`config.mk`:
```
export PLATFORM = asap7
export DESIGN_NAME = booth_seq_mult
export DESIGN_NICKNAME = d
export VERILOG_FILES = /design/src/rtl/booth_seq_mult.sv
export SDC_FILE = /design/constraint.sdc
export NUM_CORES = 1
export LEC_CHECK = 0
export ABC_CLOCK_PERIOD_IN_PS = 470
export BUFFER_PORTS_ARGS = -buffer_cell BUFx3_ASAP7_75t_R
export CAP_MARGIN = 20
export CORE_MARGIN = 1
export CORE_UTILIZATION = 60
export CORNER = BC
export DETAILED_ROUTE_END_ITERATION = 8
export GPL_ROUTABILITY_DRIVEN = 0
export PLACE_DENSITY = 0.93
export SLEW_MARGIN = 20
export SYNTH_ARGS = -nofsm -noshare
export SYNTH_HDL_FRONTEND = slang
export SYNTH_SLANG_ARGS = --single-unit
```
`constraint.sdc`:
```
# times in ps, capacitances in fF
create_clock -name clk -period 470 [get_ports clk]
set_clock_uncertainty 20 [all_clocks]
set_input_delay 0 -clock clk [delete_from_list [all_inputs] [get_ports clk]]
set_output_delay 0 -clock clk [all_outputs]
set_load 2 [all_outputs]
```
`src/rtl/booth_seq_mult.sv`:
```
// booth_seq_mult: sequential radix-4 Booth multiplier, one digit per clock; optional accumulate via BOOTH_ACC_EN
module booth_seq_mult #(
    parameter int WIDTH = 4
) (
    input  logic               clk,
    input  logic               rst,
    input  logic               start,
    input  logic               signed_mode,
    input  logic [WIDTH-1:0]   a,
    input  logic [WIDTH-1:0]   b,
`ifdef BOOTH_ACC_EN
    input  logic               accumulate,
`endif
    output logic               busy,
    output logic               done,
    output logic [2*WIDTH-1:0] p
);
    localparam int D  = WIDTH / 2 + 1;
    localparam int AW = 2 * WIDTH + 4;
    localparam int CW = $clog2(D + 1);

    typedef enum logic [1:0] {IDLE, CALC, DONE} state_t;

    state_t          state, state_nx;
    logic [AW-1:0]   mc, acc, pp, acc_nx;
    logic [WIDTH+2:0] mp;
    logic [CW-1:0]   cnt;
    logic            accept, last;
`ifdef BOOTH_ACC_EN
    logic            acc_mode;
`endif

    assign accept = start && state != CALC;
    assign last   = cnt == CW'(D - 1);

    // state register
    always_ff @(posedge clk) begin
        if (rst) state <= IDLE;
        else     state <= state_nx;
    end

    // next state and handshake outputs
    always_comb begin
        state_nx = state;
        case (state)
            IDLE:    state_nx = accept ? CALC : IDLE;
            CALC:    state_nx = last ? DONE : CALC;
            DONE:    state_nx = accept ? CALC : IDLE;
            default: state_nx = IDLE;
        endcase
        busy = state == CALC;
        done = state == DONE;
    end

    // Booth digit select; mc is already shifted to the current digit weight
    always_comb begin
        case (mp[2:0])
            3'b001, 3'b010: pp = mc;
            3'b011:         pp = mc << 1;
            3'b100:         pp = -(mc << 1);
            3'b101, 3'b110: pp = -mc;
            default:        pp = '0;
        endcase
        acc_nx = acc + pp;
    end

    // operand capture, digit accumulation and result write-back
    always_ff @(posedge clk) begin
        if (rst) begin
            mc  <= '0;
            mp  <= '0;
            acc <= '0;
            cnt <= '0;
            p   <= '0;
`ifdef BOOTH_ACC_EN
            acc_mode <= 1'b0;
`endif
        end else if (accept) begin
            mc  <= {{(AW-WIDTH){signed_mode & a[WIDTH-1]}}, a};
            mp  <= {{2{signed_mode & b[WIDTH-1]}}, b, 1'b0};
            acc <= '0;
            cnt <= '0;
`ifdef BOOTH_ACC_EN
            acc_mode <= accumulate;
`endif
        end else if (state == CALC) begin
            acc <= acc_nx;
            mc  <= mc << 2;
            mp  <= {{2{mp[WIDTH+2]}}, mp[WIDTH+2:2]};
            cnt <= cnt + CW'(1);
`ifdef BOOTH_ACC_EN
            if (last) p <= acc_nx[2*WIDTH-1:0] + (acc_mode ? p : '0);
`else
            if (last) p <= acc_nx[2*WIDTH-1:0];
`endif
        end
    end
endmodule

```
==> run summary, run 1 <==
• post-CTS setup buffers: 0
• TritonCTS Sinks: 35
• total setup violations reported at the end of the flow: 0
• worst IR drop on VDD: 2.00 mV
• sequential fraction of design power: 40.8%
• area occupied by multi-input gates: 23.3 um2
• Fillers: 269
• type of the most critical hold path: in2reg
• internal portion of total power: 0.212 mW
• IO buf count: 21
• clock transition at the register clock pins on the worst setup and hold paths after CTS: 27 ps
• result of the run: complete, no violations
• net count reported at finish: 363
• worst endpoint data arrival time: 409 ps
• Fmax achieved: 2510 MHz
• Root Driver: BUFx2_ASAP7_75t_R
• net switching power figure: 0.103 mW
• Synth Flop Type: DFFHQNx1_ASAP7_75t_R
• crit path capture type: flop
• maximum number of pins on one net before global-route repair: 25
• power share of the combinational group: 36.1%
• setup slack at placement: 73.1 ps
• Detail Route M3 WL: 419 um
• average detailed-routed wire length per instance: 1.87 um
• initial standard-cell utilization of the core: 62.6%
• die height: 9.86 um
• placed wire-length estimate after detailed placement: 476 um
• largest area contributor in the synthesized netlist: DFFHQNx1_ASAP7_75t_R
• CTS H-tree lvls: 2
• Iter 0 DRT Violations: 91
• Post-Route Hold Slack: 6.01 ps
• number of routed nets with antenna violations: 0
• amount of wire on M4 after detailed routing: 75 um
• Reg area: 10.2 um2
• warning count from the yosys run: 1
• most common library cell in the layout ignoring fill and taps: BUFx2_ASAP7_75t_R
• Clock Latency Late Sink: 40 ps
• startpoint types: flop
• Register-to-Register Setup Slack: 71 ps
• fraction of post-synthesis cell area in the top cell type by area: 27.6%
• TritonCTS clock tree: done
• overall overflow remaining after global route: 0
• worst path required time: 480 ps
• number of storage elements in the synthesis netlist: 35
• max-cap violations: 0
• crit-path cells: INVx1 -> OA211x2 -> OA33x2 -> INVx1 -> FAx1 -> INVx1 -> FAx1 -> MAJx2 -> MAJx2 -> OA31x2 -> OR3x1 -> AND4x2
• setup repair after global routing missed its margin: no
• normalized max-slew margin: 58.2%
• number of unique standard cell types used by synthesis: 41
• via count: 2,814
• cell area after synthesis: 37.0 um2
• Floorplan Core Area: 59.2 um2
• top cell family by delay on the critical path: adder cells
• commonest cells after routing, fill and taps aside: 50 x BUFx2_ASAP7_75t_R, 35 x DFFHQNx1_ASAP7_75t_R, 32 x INVx1_ASAP7_75t_R
• proportion of synthesized chip area in sequential cells: 27.6%
• Mapped Nets: 308
• Gate Count Post-Synth: 294
• Residual DRC: 0
• Most Frequent Cell on Critical Path: INVx1_ASAP7_75t_R
• first-pass GRT wire length: 1230 um
• Worst path max stage delay: 67 ps
• number of primary I/O pins: 22
• post-layout worst setup margin: 71.3 ps
• vias in the first global route: 2,690
• part of the total power dissipated in the clock network: 23.1%
• Fin Setup TNS: 0 ps
• maximum fanout count along the critical path: 12
• floorplan die area: 97.1 um2
• actual slew at the worst max-slew pin: 134 ps
• Max stage delay cell, worst path: DFFHQNx1_ASAP7_75t_R
• M2 Routed Length: 243 um
• switching part of the total power: 32.6%
• time the final worst path needs with I/O delays and setup: 399 ps
• fraction of registers with async set or reset after synthesis: 0%
• number of inserted diodes: 0
• synth top area cells: DFFHQNx1_ASAP7_75t_R 28%, XNOR2x2_ASAP7_75t_R 6.5%, OA211x2_ASAP7_75t_R 6.3%, OA21x2_ASAP7_75t_R 5.2%, AO21x1_ASAP7_75t_R 5.2%
• First-pass DRT Iterations: 4
• mean instance size in the synthesized netlist: 0.126 um2
• Cell Pwr Density: 7390 nW/um2
• TritonCTS buffer count: 5
• area added between synthesis and finish: 15.2%
• vias per std cell: 6.95
• die extent in x: 9.86 um
• share of post-route cells with drive strength above 1: 46.4%
• Total Routed Length: 756 um
• count of buffering cells on the critical path with inverters included: 3
• critical path class: reg2reg
• aggregate global-route resource usage: 9.74%
• Slew Viols, Final: 0
• Site Rows: 28
• count of final hold-check violations: 0
• final worst path period share: 84.8%
• clock tree buffer depth: 2
• leak pwr: 28.0 nW
[metrics by stage]
stage	instance area [um2]	power, mW	cells	utilization (%)
after global placement	38.7	0.233	353	65.3
after global routing	42.6	0.321	405	72.0
after floorplan	37.0	0.229	294	-
final	42.6	0.315	405	72.0
after CTS	42.6	0.311	405	72.0
after detailed placement	38.7	0.234	353	65.3
[power by group through the flow]
| stage | Clock (mW) | Combinational (mW) | Sequential, mW |
|---|---|---|---|
| finish | 0.0728 | 0.114 | 0.129 |
| floorplan | 0 | 0.0998 | 0.129 |
| CTS | 0.0714 | 0.112 | 0.128 |
| detailed placement | 0 | 0.102 | 0.133 |
| global placement | 0 | 0.100 | 0.132 |
| global route | 0.0756 | 0.117 | 0.129 |
[sequential cells by signal, summed over array words and instances (netlist names)]
name and count:
state 2, mc 8, p 8, cnt 2, acc 8, mp 7
[layer usage]
layer | part of all wire (%) | vias to the layer above | GRT usage (%)
M1 | - | 1111 | -
M5 | 2.5 | 0 | 2.52
M7 | 0 | - | 0
M4 | 9.9 | 18 | 2.62
M3 | 55 | 182 | 22.1
M2 | 32 | 1503 | 19.5
M6 | 0 | 0 | 0
[layout make-up]
cell class,instances,area share [%]
Clock buffer,7,1.68
Inverter,32,3.28
Sequential cell,35,23.9
Tap cell,56,3.83
Multi-Input combinational cell,206,54.7
Timing Repair Buffer,69,12.6
[tightest hold or removal path, cell delays in order]
cell	delay, ps
BUFx2_ASAP7_75t_R	11
BUFx3_ASAP7_75t_R	12
BUFx2_ASAP7_75t_R	12
NAND2x1_ASAP7_75t_R	6
OA211x2_ASAP7_75t_R	17
AOI211x1_ASAP7_75t_R	7
BUFx2_ASAP7_75t_R	13
[synth_stat cells (3+ instances only)]
| master | count |
|---|---|
| DFFHQNx1_ASAP7_75t_R | 35 |
| INVx1_ASAP7_75t_R | 32 |
| AO21x1_ASAP7_75t_R | 22 |
| NAND2x1_ASAP7_75t_R | 21 |
| NOR2x1_ASAP7_75t_R | 21 |
| OA211x2_ASAP7_75t_R | 20 |
| OA21x2_ASAP7_75t_R | 19 |
| AND3x1_ASAP7_75t_R | 17 |
| XNOR2x2_ASAP7_75t_R | 15 |
| OR3x1_ASAP7_75t_R | 10 |
| BUFx2_ASAP7_75t_R | 9 |
| AND2x2_ASAP7_75t_R | 5 |
| AOI211x1_ASAP7_75t_R | 5 |
| OAI22x1_ASAP7_75t_R | 5 |
| OR2x2_ASAP7_75t_R | 5 |
| AOI21x1_ASAP7_75t_R | 4 |
| BUFx3_ASAP7_75t_R | 4 |
| BUFx6f_ASAP7_75t_R | 4 |
| MAJx2_ASAP7_75t_R | 4 |
| BUFx4f_ASAP7_75t_R | 3 |
| OA31x2_ASAP7_75t_R | 3 |
| OAI21x1_ASAP7_75t_R | 3 |
[cell families after synthesis]
group,count (synthesis),synth area share [%]
compound gates,87,27.8
flops,35,27.6
buf+inv,53,9.49
xor+xnor,18,7.87
simple gates,95,24.8
fa+ha+maj,6,2.52
[final timing paths]
path                             start  depth (start not counted)     end
worst max-delay path             mp[1]                         12  acc[7]
worst max register to register   mp[1]                         12  acc[7]
worst min-delay path              b[1]                          7   mp[2]
worst min register to register  acc[7]                          2  acc[7]
[what timing repair did]
item	CTS	global route
resized for setup	0	0
hold buffers	45	0
hold endpoints to repair	16	0
No activity file was read; power rests on OpenSTA's default activity.
==> inputs of run 2 (changes only) <==
--- a/config.mk
+++ b/config.mk
@@ -5,7 +5,7 @@
 export SDC_FILE = /design/constraint.sdc
 export NUM_CORES = 1
 export LEC_CHECK = 0
-export ABC_CLOCK_PERIOD_IN_PS = 470
+export ABC_CLOCK_PERIOD_IN_PS = 400
 export BUFFER_PORTS_ARGS = -buffer_cell BUFx3_ASAP7_75t_R
 export CAP_MARGIN = 20
 export CORE_MARGIN = 1
==> constraint.sdc (replaced) <==
# times in ps, capacitances in fF
create_clock -name clk -period 400 [get_ports clk]
set_clock_uncertainty 20 [all_clocks]
set_input_delay 0 -clock clk [delete_from_list [all_inputs] [get_ports clk]]
set_output_delay 0 -clock clk [all_outputs]
set_load 2 [all_outputs]
==> run 2 against run 1 <==
Non-clock buffer count up 4; first-iteration DRC count is 21% lower; register-to-register slack got worse by 32 ps; critical path depth unchanged; setup slack worse by 32 ps; final cell count rose by 1.2%; clock power rose by 21%; via count rose by 0.11%.
==> run summary, run 2 (synthesis gave the netlist of run 1 again) <==
• critical path class: reg2reg, unchanged
• share of post-route cells with drive strength above 1: 47.2%, was 46.4%
• Post-Route Hold Slack: 5.99 ps, was 6.01 ps
• post-CTS setup buffers: 0, unchanged
• Iter 0 DRT Violations: 72, was 91
• peak-usage layer in the global routing report: M3, unchanged
• IO buf count: 21, unchanged
• worst endpoint data arrival time: 371 ps, was 409 ps
• Max stage delay cell, worst path: DFFHQNx1_ASAP7_75t_R, unchanged
• crit-path cells: INVx1 -> AND3x1 -> OA33x2 -> INVx1 -> FAx1 -> INVx1 -> FAx1 -> MAJx2 -> MAJx2 -> OA31x2 -> NAND3x1 -> AND4x2, was INVx1 -> OA211x2 -> OA33x2 -> INVx1 -> FAx1 -> INVx1 -> FAx1 -> MAJx2 -> MAJx2 -> OA31x2 -> OR3x1 -> AND4x2
• clock tree buffer depth: 2, unchanged
• max-cap violations: 0, unchanged
• actual slew at the worst max-slew pin: 75.0 ps, was 134 ps
• number of routed nets with antenna violations: 0, unchanged
• M4 Use GR: 2.70%, was 2.62%
• Register-to-Register Setup Slack: 40 ps, was 71 ps
• Worst path max stage delay: 57 ps, was 67 ps
• Global Route M2 Usage: 17.9%, was 19.5%
• via count: 2,817, was 2,814
• Residual DRC: 0, unchanged
• clock transition at the register clock pins on the worst setup and hold paths after CTS: 26 ps, was 27 ps
• average detailed-routed wire length per instance: 1.77 um, was 1.87 um
• top cell family by delay on the critical path: adder cells, unchanged
• Hold Path End: mp[4], was mp[2]
• TritonCTS buffer count: 5, unchanged
• final worst path period share: 90.1%, was 84.8%
• post-route insts no fill: 410, was 405
• overall overflow remaining after global route: 0, unchanged
• area added between synthesis and finish: 16.3%, was 15.2%
• Slew Viols, Final: 0, unchanged
• startpoint types: flop, unchanged
• first-pass GRT wire length: 1200 um, was 1230 um
• Post-Place Cells: 357, was 353
• setup slack at placement: 40.6 ps, was 73.1 ps
• M3 Usage GRT: 22.1%, unchanged
• commonest cells after routing, fill and taps aside: 50 x BUFx2_ASAP7_75t_R, 35 x DFFHQNx1_ASAP7_75t_R, 32 x INVx1_ASAP7_75t_R, unchanged
• most common library cell in the layout ignoring fill and taps: BUFx2_ASAP7_75t_R, unchanged
• CTS H-tree lvls: 2, unchanged
• setup repair after global routing missed its margin: no, unchanged
• normalized max-slew margin: 76.6%, was 58.2%
• die extent in x: 9.86 um, unchanged
• First-pass DRT Iterations: 4, unchanged
• TritonCTS clock tree: done, unchanged
• startpoint of the most critical register-to-register path: mp[0], was mp[1]
• worst path required time: 411 ps, was 480 ps
• TritonCTS Sinks: 35, unchanged
• worst IR drop on VDD: 2.05 mV, was 2.00 mV
• crit path capture type: flop, unchanged
• aggregate global-route resource usage: 9.39%, was 9.74%
• maximum number of pins on one net before global-route repair: 25, unchanged
• Total Power: 0.374 mW, was 0.315 mW
• Fin Setup TNS: 0 ps, unchanged
• post-layout worst setup margin: 39.5 ps, was 71.3 ps
• result of the run: complete, no violations, unchanged
• Clock Latency Late Sink: 39 ps, was 40 ps
• number of cells on the worst hold path: 7, unchanged
• Regs by FF count: acc (8), mc (8), p (8), unchanged
• leak pwr: 28.5 nW, was 28.0 nW
• initial standard-cell utilization of the core: 62.6%, unchanged
• vias in the first global route: 2,667, was 2,690
• maximum fanout count along the critical path: 8, was 12
• FF-to-FF path depth: 12, unchanged
• floorplan die area: 97.1 um2, unchanged
• Site Rows: 28, unchanged
• count of buffering cells on the critical path with inverters included: 3, unchanged
• reg-to-reg endpoint: acc[7], unchanged
• Fmax achieved: 2770 MHz, was 2510 MHz
• vias per std cell: 6.87, was 6.95
• die height: 9.86 um, unchanged
• net count reported at finish: 367, was 363
• Most Frequent Cell on Critical Path: INVx1_ASAP7_75t_R, unchanged
• Cell Pwr Density: 8680 nW/um2, was 7390 nW/um2
• number of primary I/O pins: 22, unchanged
• startpoint of the lowest-slack hold path: b[3], was b[1]
• Root Driver: BUFx2_ASAP7_75t_R, unchanged
• type of the most critical hold path: in2reg, unchanged
• Total Routed Length: 725 um, was 756 um
• placed wire-length estimate after detailed placement: 480 um, was 476 um
• Floorplan Core Area: 59.2 um2, unchanged
• total setup violations reported at the end of the flow: 0, unchanged
• number of inserted diodes: 0, unchanged
• count of final hold-check violations: 0, unchanged
• time the final worst path needs with I/O delays and setup: 360 ps, was 399 ps
• Fillers: 248, was 269
-- run 2: final cells by class --
cell class | instances | area, um2 | share of cell area [%]
Sequential cell | 35 | 10.2 | 23.7
Clock inverter | 1 | 0.0729 | 0.169
Clock buffer | 7 | 0.714 | 1.66
Multi-Input combinational cell | 206 | 23.3 | 54.1
Timing Repair Buffer | 73 | 5.73 | 13.3
Tap cell | 56 | 1.63 | 3.79
Inverter | 32 | 1.40 | 3.25
-- run 2: worst max-delay path by stage --
stage | slack (ps) | start | cells past startpoint | endpoint
3_3_place_gp | 47 | mp[0] | 12 | acc[7]
4_1_cts | 41 | mp[0] | 12 | acc[7]
5_1_grt | 29 | mp[0] | 12 | acc[7]
6_report | 40 | mp[0] | 12 | acc[7]
2_1_floorplan | 40 | mp[0] | 14 | acc[7]
3_5_place_dp | 41 | mp[0] | 12 | acc[7]
-- run 2: timing repair --
item	in CTS	in global routing
hold buffers	45	0
gates resized for setup	0	0
hold endpoints to repair	17	0
-- run 2: report_power, final --
| part | switching [mW] | internal, mW |
|---|---|---|
| sequential | 0.00885 | 0.140 |
| combinational | 0.0663 | 0.0701 |
| clock | 0.0471 | 0.0411 |
-- run 2: metrics by stage --
step,instance area (um2),util [%]
5_1_grt,43.1,72.8
3_5_place_dp,39.0,65.9
2_1_floorplan,37.0,-
4_1_cts,43.1,72.8
3_3_place_gp,39.0,65.9
6_report,43.1,72.8
-- run 2: tightest hold or removal path, cell delays in order --
cell,delay (ps)
BUFx2_ASAP7_75t_R,10
BUFx2_ASAP7_75t_R,12
BUFx3_ASAP7_75t_R,11
BUFx2_ASAP7_75t_R,14
NAND2x1_ASAP7_75t_R,7
OA211x2_ASAP7_75t_R,17
NOR2x1_ASAP7_75t_R,6
-- run 2: per-layer routing --
layer,share of wire [%],up-vias,wire (um)
M7,0,-,0
M6,0,0,0
M5,2.5,0,18
M4,8.1,22,59
M3,56,136,405
M2,34,1539,243
M1,-,1120,-
==> inputs of run 3 (changes only) <==
--- a/config.mk
+++ b/config.mk
@@ -8,12 +8,12 @@
 export ABC_CLOCK_PERIOD_IN_PS = 400
 export BUFFER_PORTS_ARGS = -buffer_cell BUFx3_ASAP7_75t_R
 export CAP_MARGIN = 20
-export CORE_MARGIN = 1
+export CORE_MARGIN = 1.2
 export CORE_UTILIZATION = 60
 export CORNER = BC
 export DETAILED_ROUTE_END_ITERATION = 8
 export GPL_ROUTABILITY_DRIVEN = 0
-export PLACE_DENSITY = 0.93
+export PLACE_DENSITY_LB_ADDON = 0.2
 export SLEW_MARGIN = 20
 export SYNTH_ARGS = -nofsm -noshare
 export SYNTH_HDL_FRONTEND = slang
==> run 3 against run 2 <==
Sequential power is essentially flat; register-to-register slack hardly changed; global-route usage down 0.85 points; utilization is 0.90 points higher; total power increased by 5.5%; via count decreased by 2.0%; design area grew 0.54%; fmax is 0.16% lower; clock power increased by 25%; combinational power about the same; critical endpoint unchanged.
==> run summary, run 3 (synthesis gave the netlist of run 1 again) <==
• aggregate global-route resource usage: 8.54%, was 9.39%
• result of the run: complete, no violations, unchanged
• Cell Pwr Density: 9110 nW/um2, was 8680 nW/um2
• worst endpoint data arrival time: 373 ps, was 371 ps
• Regs by FF count: acc (8), mc (8), p (8), unchanged
• count of final hold-check violations: 0, unchanged
• max-cap violations: 0, unchanged
• die extent in x: 10.3 um, was 9.86 um
• startpoint types: flop, unchanged
• share of post-route cells with drive strength above 1: 47.2%, unchanged
• top cell family by delay on the critical path: adder cells, unchanged
• TritonCTS Sinks: 35, unchanged
• CTS H-tree lvls: 2, unchanged
• die height: 10.3 um, was 9.86 um
• Root Driver: BUFx2_ASAP7_75t_R, unchanged
• Register-to-Register Setup Slack: 39 ps, was 40 ps
• maximum fanout count along the critical path: 8, unchanged
• setup repair after global routing missed its margin: no, unchanged
• placed wire-length estimate after detailed placement: 463 um, was 480 um
• worst path required time: 412 ps, was 411 ps
• Max stage delay cell, worst path: DFFHQNx1_ASAP7_75t_R, unchanged
• critical path class: reg2reg, unchanged
• leak pwr: 28.7 nW, was 28.5 nW
• time the final worst path needs with I/O delays and setup: 361 ps, was 360 ps
• vias per std cell: 6.73, was 6.87
• overall overflow remaining after global route: 0, unchanged
• number of cells on the worst hold path: 7, unchanged
• crit-path cells: INVx1 -> AND3x1 -> OA33x2 -> INVx1 -> FAx1 -> INVx1 -> FAx1 -> MAJx2 -> MAJx2 -> OA31x2 -> NAND3x1 -> AND4x2, unchanged
• most common library cell in the layout ignoring fill and taps: BUFx2_ASAP7_75t_R, unchanged
• clock tree buffer depth: 2, unchanged
• post-CTS setup buffers: 0, unchanged
• Most Frequent Cell on Critical Path: INVx1_ASAP7_75t_R, unchanged
• initial standard-cell utilization of the core: 63.0%, was 62.6%
• Iter 0 DRT Violations: 45, was 72
• net count reported at finish: 367, unchanged
• Hold Path End: mp[4], unchanged
• startpoint of the lowest-slack hold path: b[3], unchanged
• maximum number of pins on one net before global-route repair: 24, was 25
• worst IR drop on VDD: 2.71 mV, was 2.05 mV
• count of buffering cells on the critical path with inverters included: 3, unchanged
• clock transition at the register clock pins on the worst setup and hold paths after CTS: 28 ps, was 26 ps
• TritonCTS clock tree: done, unchanged
• number of inserted diodes: 0, unchanged
• TritonCTS buffer count: 5, unchanged
• FF-to-FF path depth: 12, unchanged
• first-pass GRT wire length: 1140 um, was 1200 um
• floorplan die area: 105 um2, was 97.1 um2
• commonest cells after routing, fill and taps aside: 50 x BUFx2_ASAP7_75t_R, 35 x DFFHQNx1_ASAP7_75t_R, 32 x INVx1_ASAP7_75t_R, unchanged
• Total Routed Length: 693 um, was 725 um
• startpoint of the most critical register-to-register path: mp[0], unchanged
• reg-to-reg endpoint: acc[7], unchanged
• vias in the first global route: 2,600, was 2,667
• number of primary I/O pins: 22, unchanged
• Residual DRC: 0, unchanged
• Floorplan Core Area: 58.8 um2, was 59.2 um2
• via count: 2,761, was 2,817
• Fmax achieved: 2770 MHz, about the same
• First-pass DRT Iterations: 4, unchanged
• actual slew at the worst max-slew pin: 68.6 ps, was 75.0 ps
• total setup violations reported at the end of the flow: 0, unchanged
• average detailed-routed wire length per instance: 1.69 um, was 1.77 um
• Post-Route Hold Slack: 2.91 ps, was 5.99 ps
• IO buf count: 21, unchanged
• area added between synthesis and finish: 16.9%, was 16.3%
• Fin Setup TNS: 0 ps, unchanged
• Site Rows: 28, unchanged
• Clock Latency Late Sink: 40 ps, was 39 ps
• normalized max-slew margin: 78.6%, was 76.6%
• Slew Viols, Final: 0, unchanged
• final worst path period share: 90.3%, was 90.1%
• type of the most critical hold path: in2reg, unchanged
• Worst path max stage delay: 57 ps, about the same
• number of routed nets with antenna violations: 0, unchanged
• crit path capture type: flop, unchanged
-- run 3: changes by cell type in the layout (fill, tap and decap cells not counted) --
cell / before / now
INVx3_ASAP7_75t_R: 1 / 0
BUFx24_ASAP7_75t_R: 0 / 1
BUFx12_ASAP7_75t_R: 1 / 0
INVx5_ASAP7_75t_R: 0 / 1
-- run 3: timing repair --
| item | CTS | global route |
|---|---|---|
| gates resized for setup | 0 | 0 |
| hold buffers | 45 | 0 |
| setup endpoints to repair | 0 | 0 |
| hold endpoints to repair | 17 | 0 |
-- run 3: stage by stage --
step	cell area, um2	instances	setup slack, ps	total power, mW	util [%]
6_report	43.3	410	38.9	0.394	73.7
2_1_floorplan	37.0	294	39.6	0.269	-
3_5_place_dp	39.0	357	40.4	0.276	66.3
5_1_grt	43.3	410	28.9	0.404	73.7
3_3_place_gp	39.0	357	45.1	0.275	66.3
4_1_cts	43.3	410	39.7	0.393	73.7
-- run 3: worst max-delay path by stage --
stage | slack [ps] | cells after the start | startpoint | endpoint
floorplan | 40 | 14 | mp[0] | acc[7]
global placement | 45 | 12 | mp[0] | acc[7]
detailed placement | 40 | 12 | mp[0] | acc[7]
CTS | 40 | 12 | mp[0] | acc[7]
global route | 29 | 12 | mp[0] | acc[7]
finish | 39 | 12 | mp[0] | acc[7]
-- run 3: routing by layer --
metal / vias to the layer above / global-route usage [%] / routed length, um
M1: 1121 / - / -
M2: 1502 / 17.4 / 249
M3: 126 / 18.9 / 372
M4: 12 / 2.93 / 62
M5: 0 / 1.77 / 10
M6: 0 / 0 / 0
M7: - / 0 / 0
-- run 3: report_power, final --
| part | switching [mW] | internal, mW | total [mW] |
|---|---|---|---|
| Clock | 0.0519 | 0.0583 | 0.110 |
| Sequential | 0.00864 | 0.140 | 0.149 |
| Combinational | 0.0651 | 0.0701 | 0.135 |
| Total | 0.126 | 0.269 | 0.394 |
-- run 3: layout make-up --
type | count | area [um2]
multi-input cells | 206 | 23.3
repair buffers | 73 | 5.73
clock inverters | 1 | 0.102
fillers | 283 | 15.5
inverters | 32 | 1.40
clock buffers | 7 | 0.919
well taps | 56 | 1.63
flip-flops and latches | 35 | 10.2
-- run 3: worst min-delay path: cells and delay by family --
| kind | cells | cell delay [ps] |
|---|---|---|
| and+or+nand+nor | 2 | 13 |
| buffers and inverters | 4 | 48 |
| AOI/OAI and AO/OA | 1 | 17 |
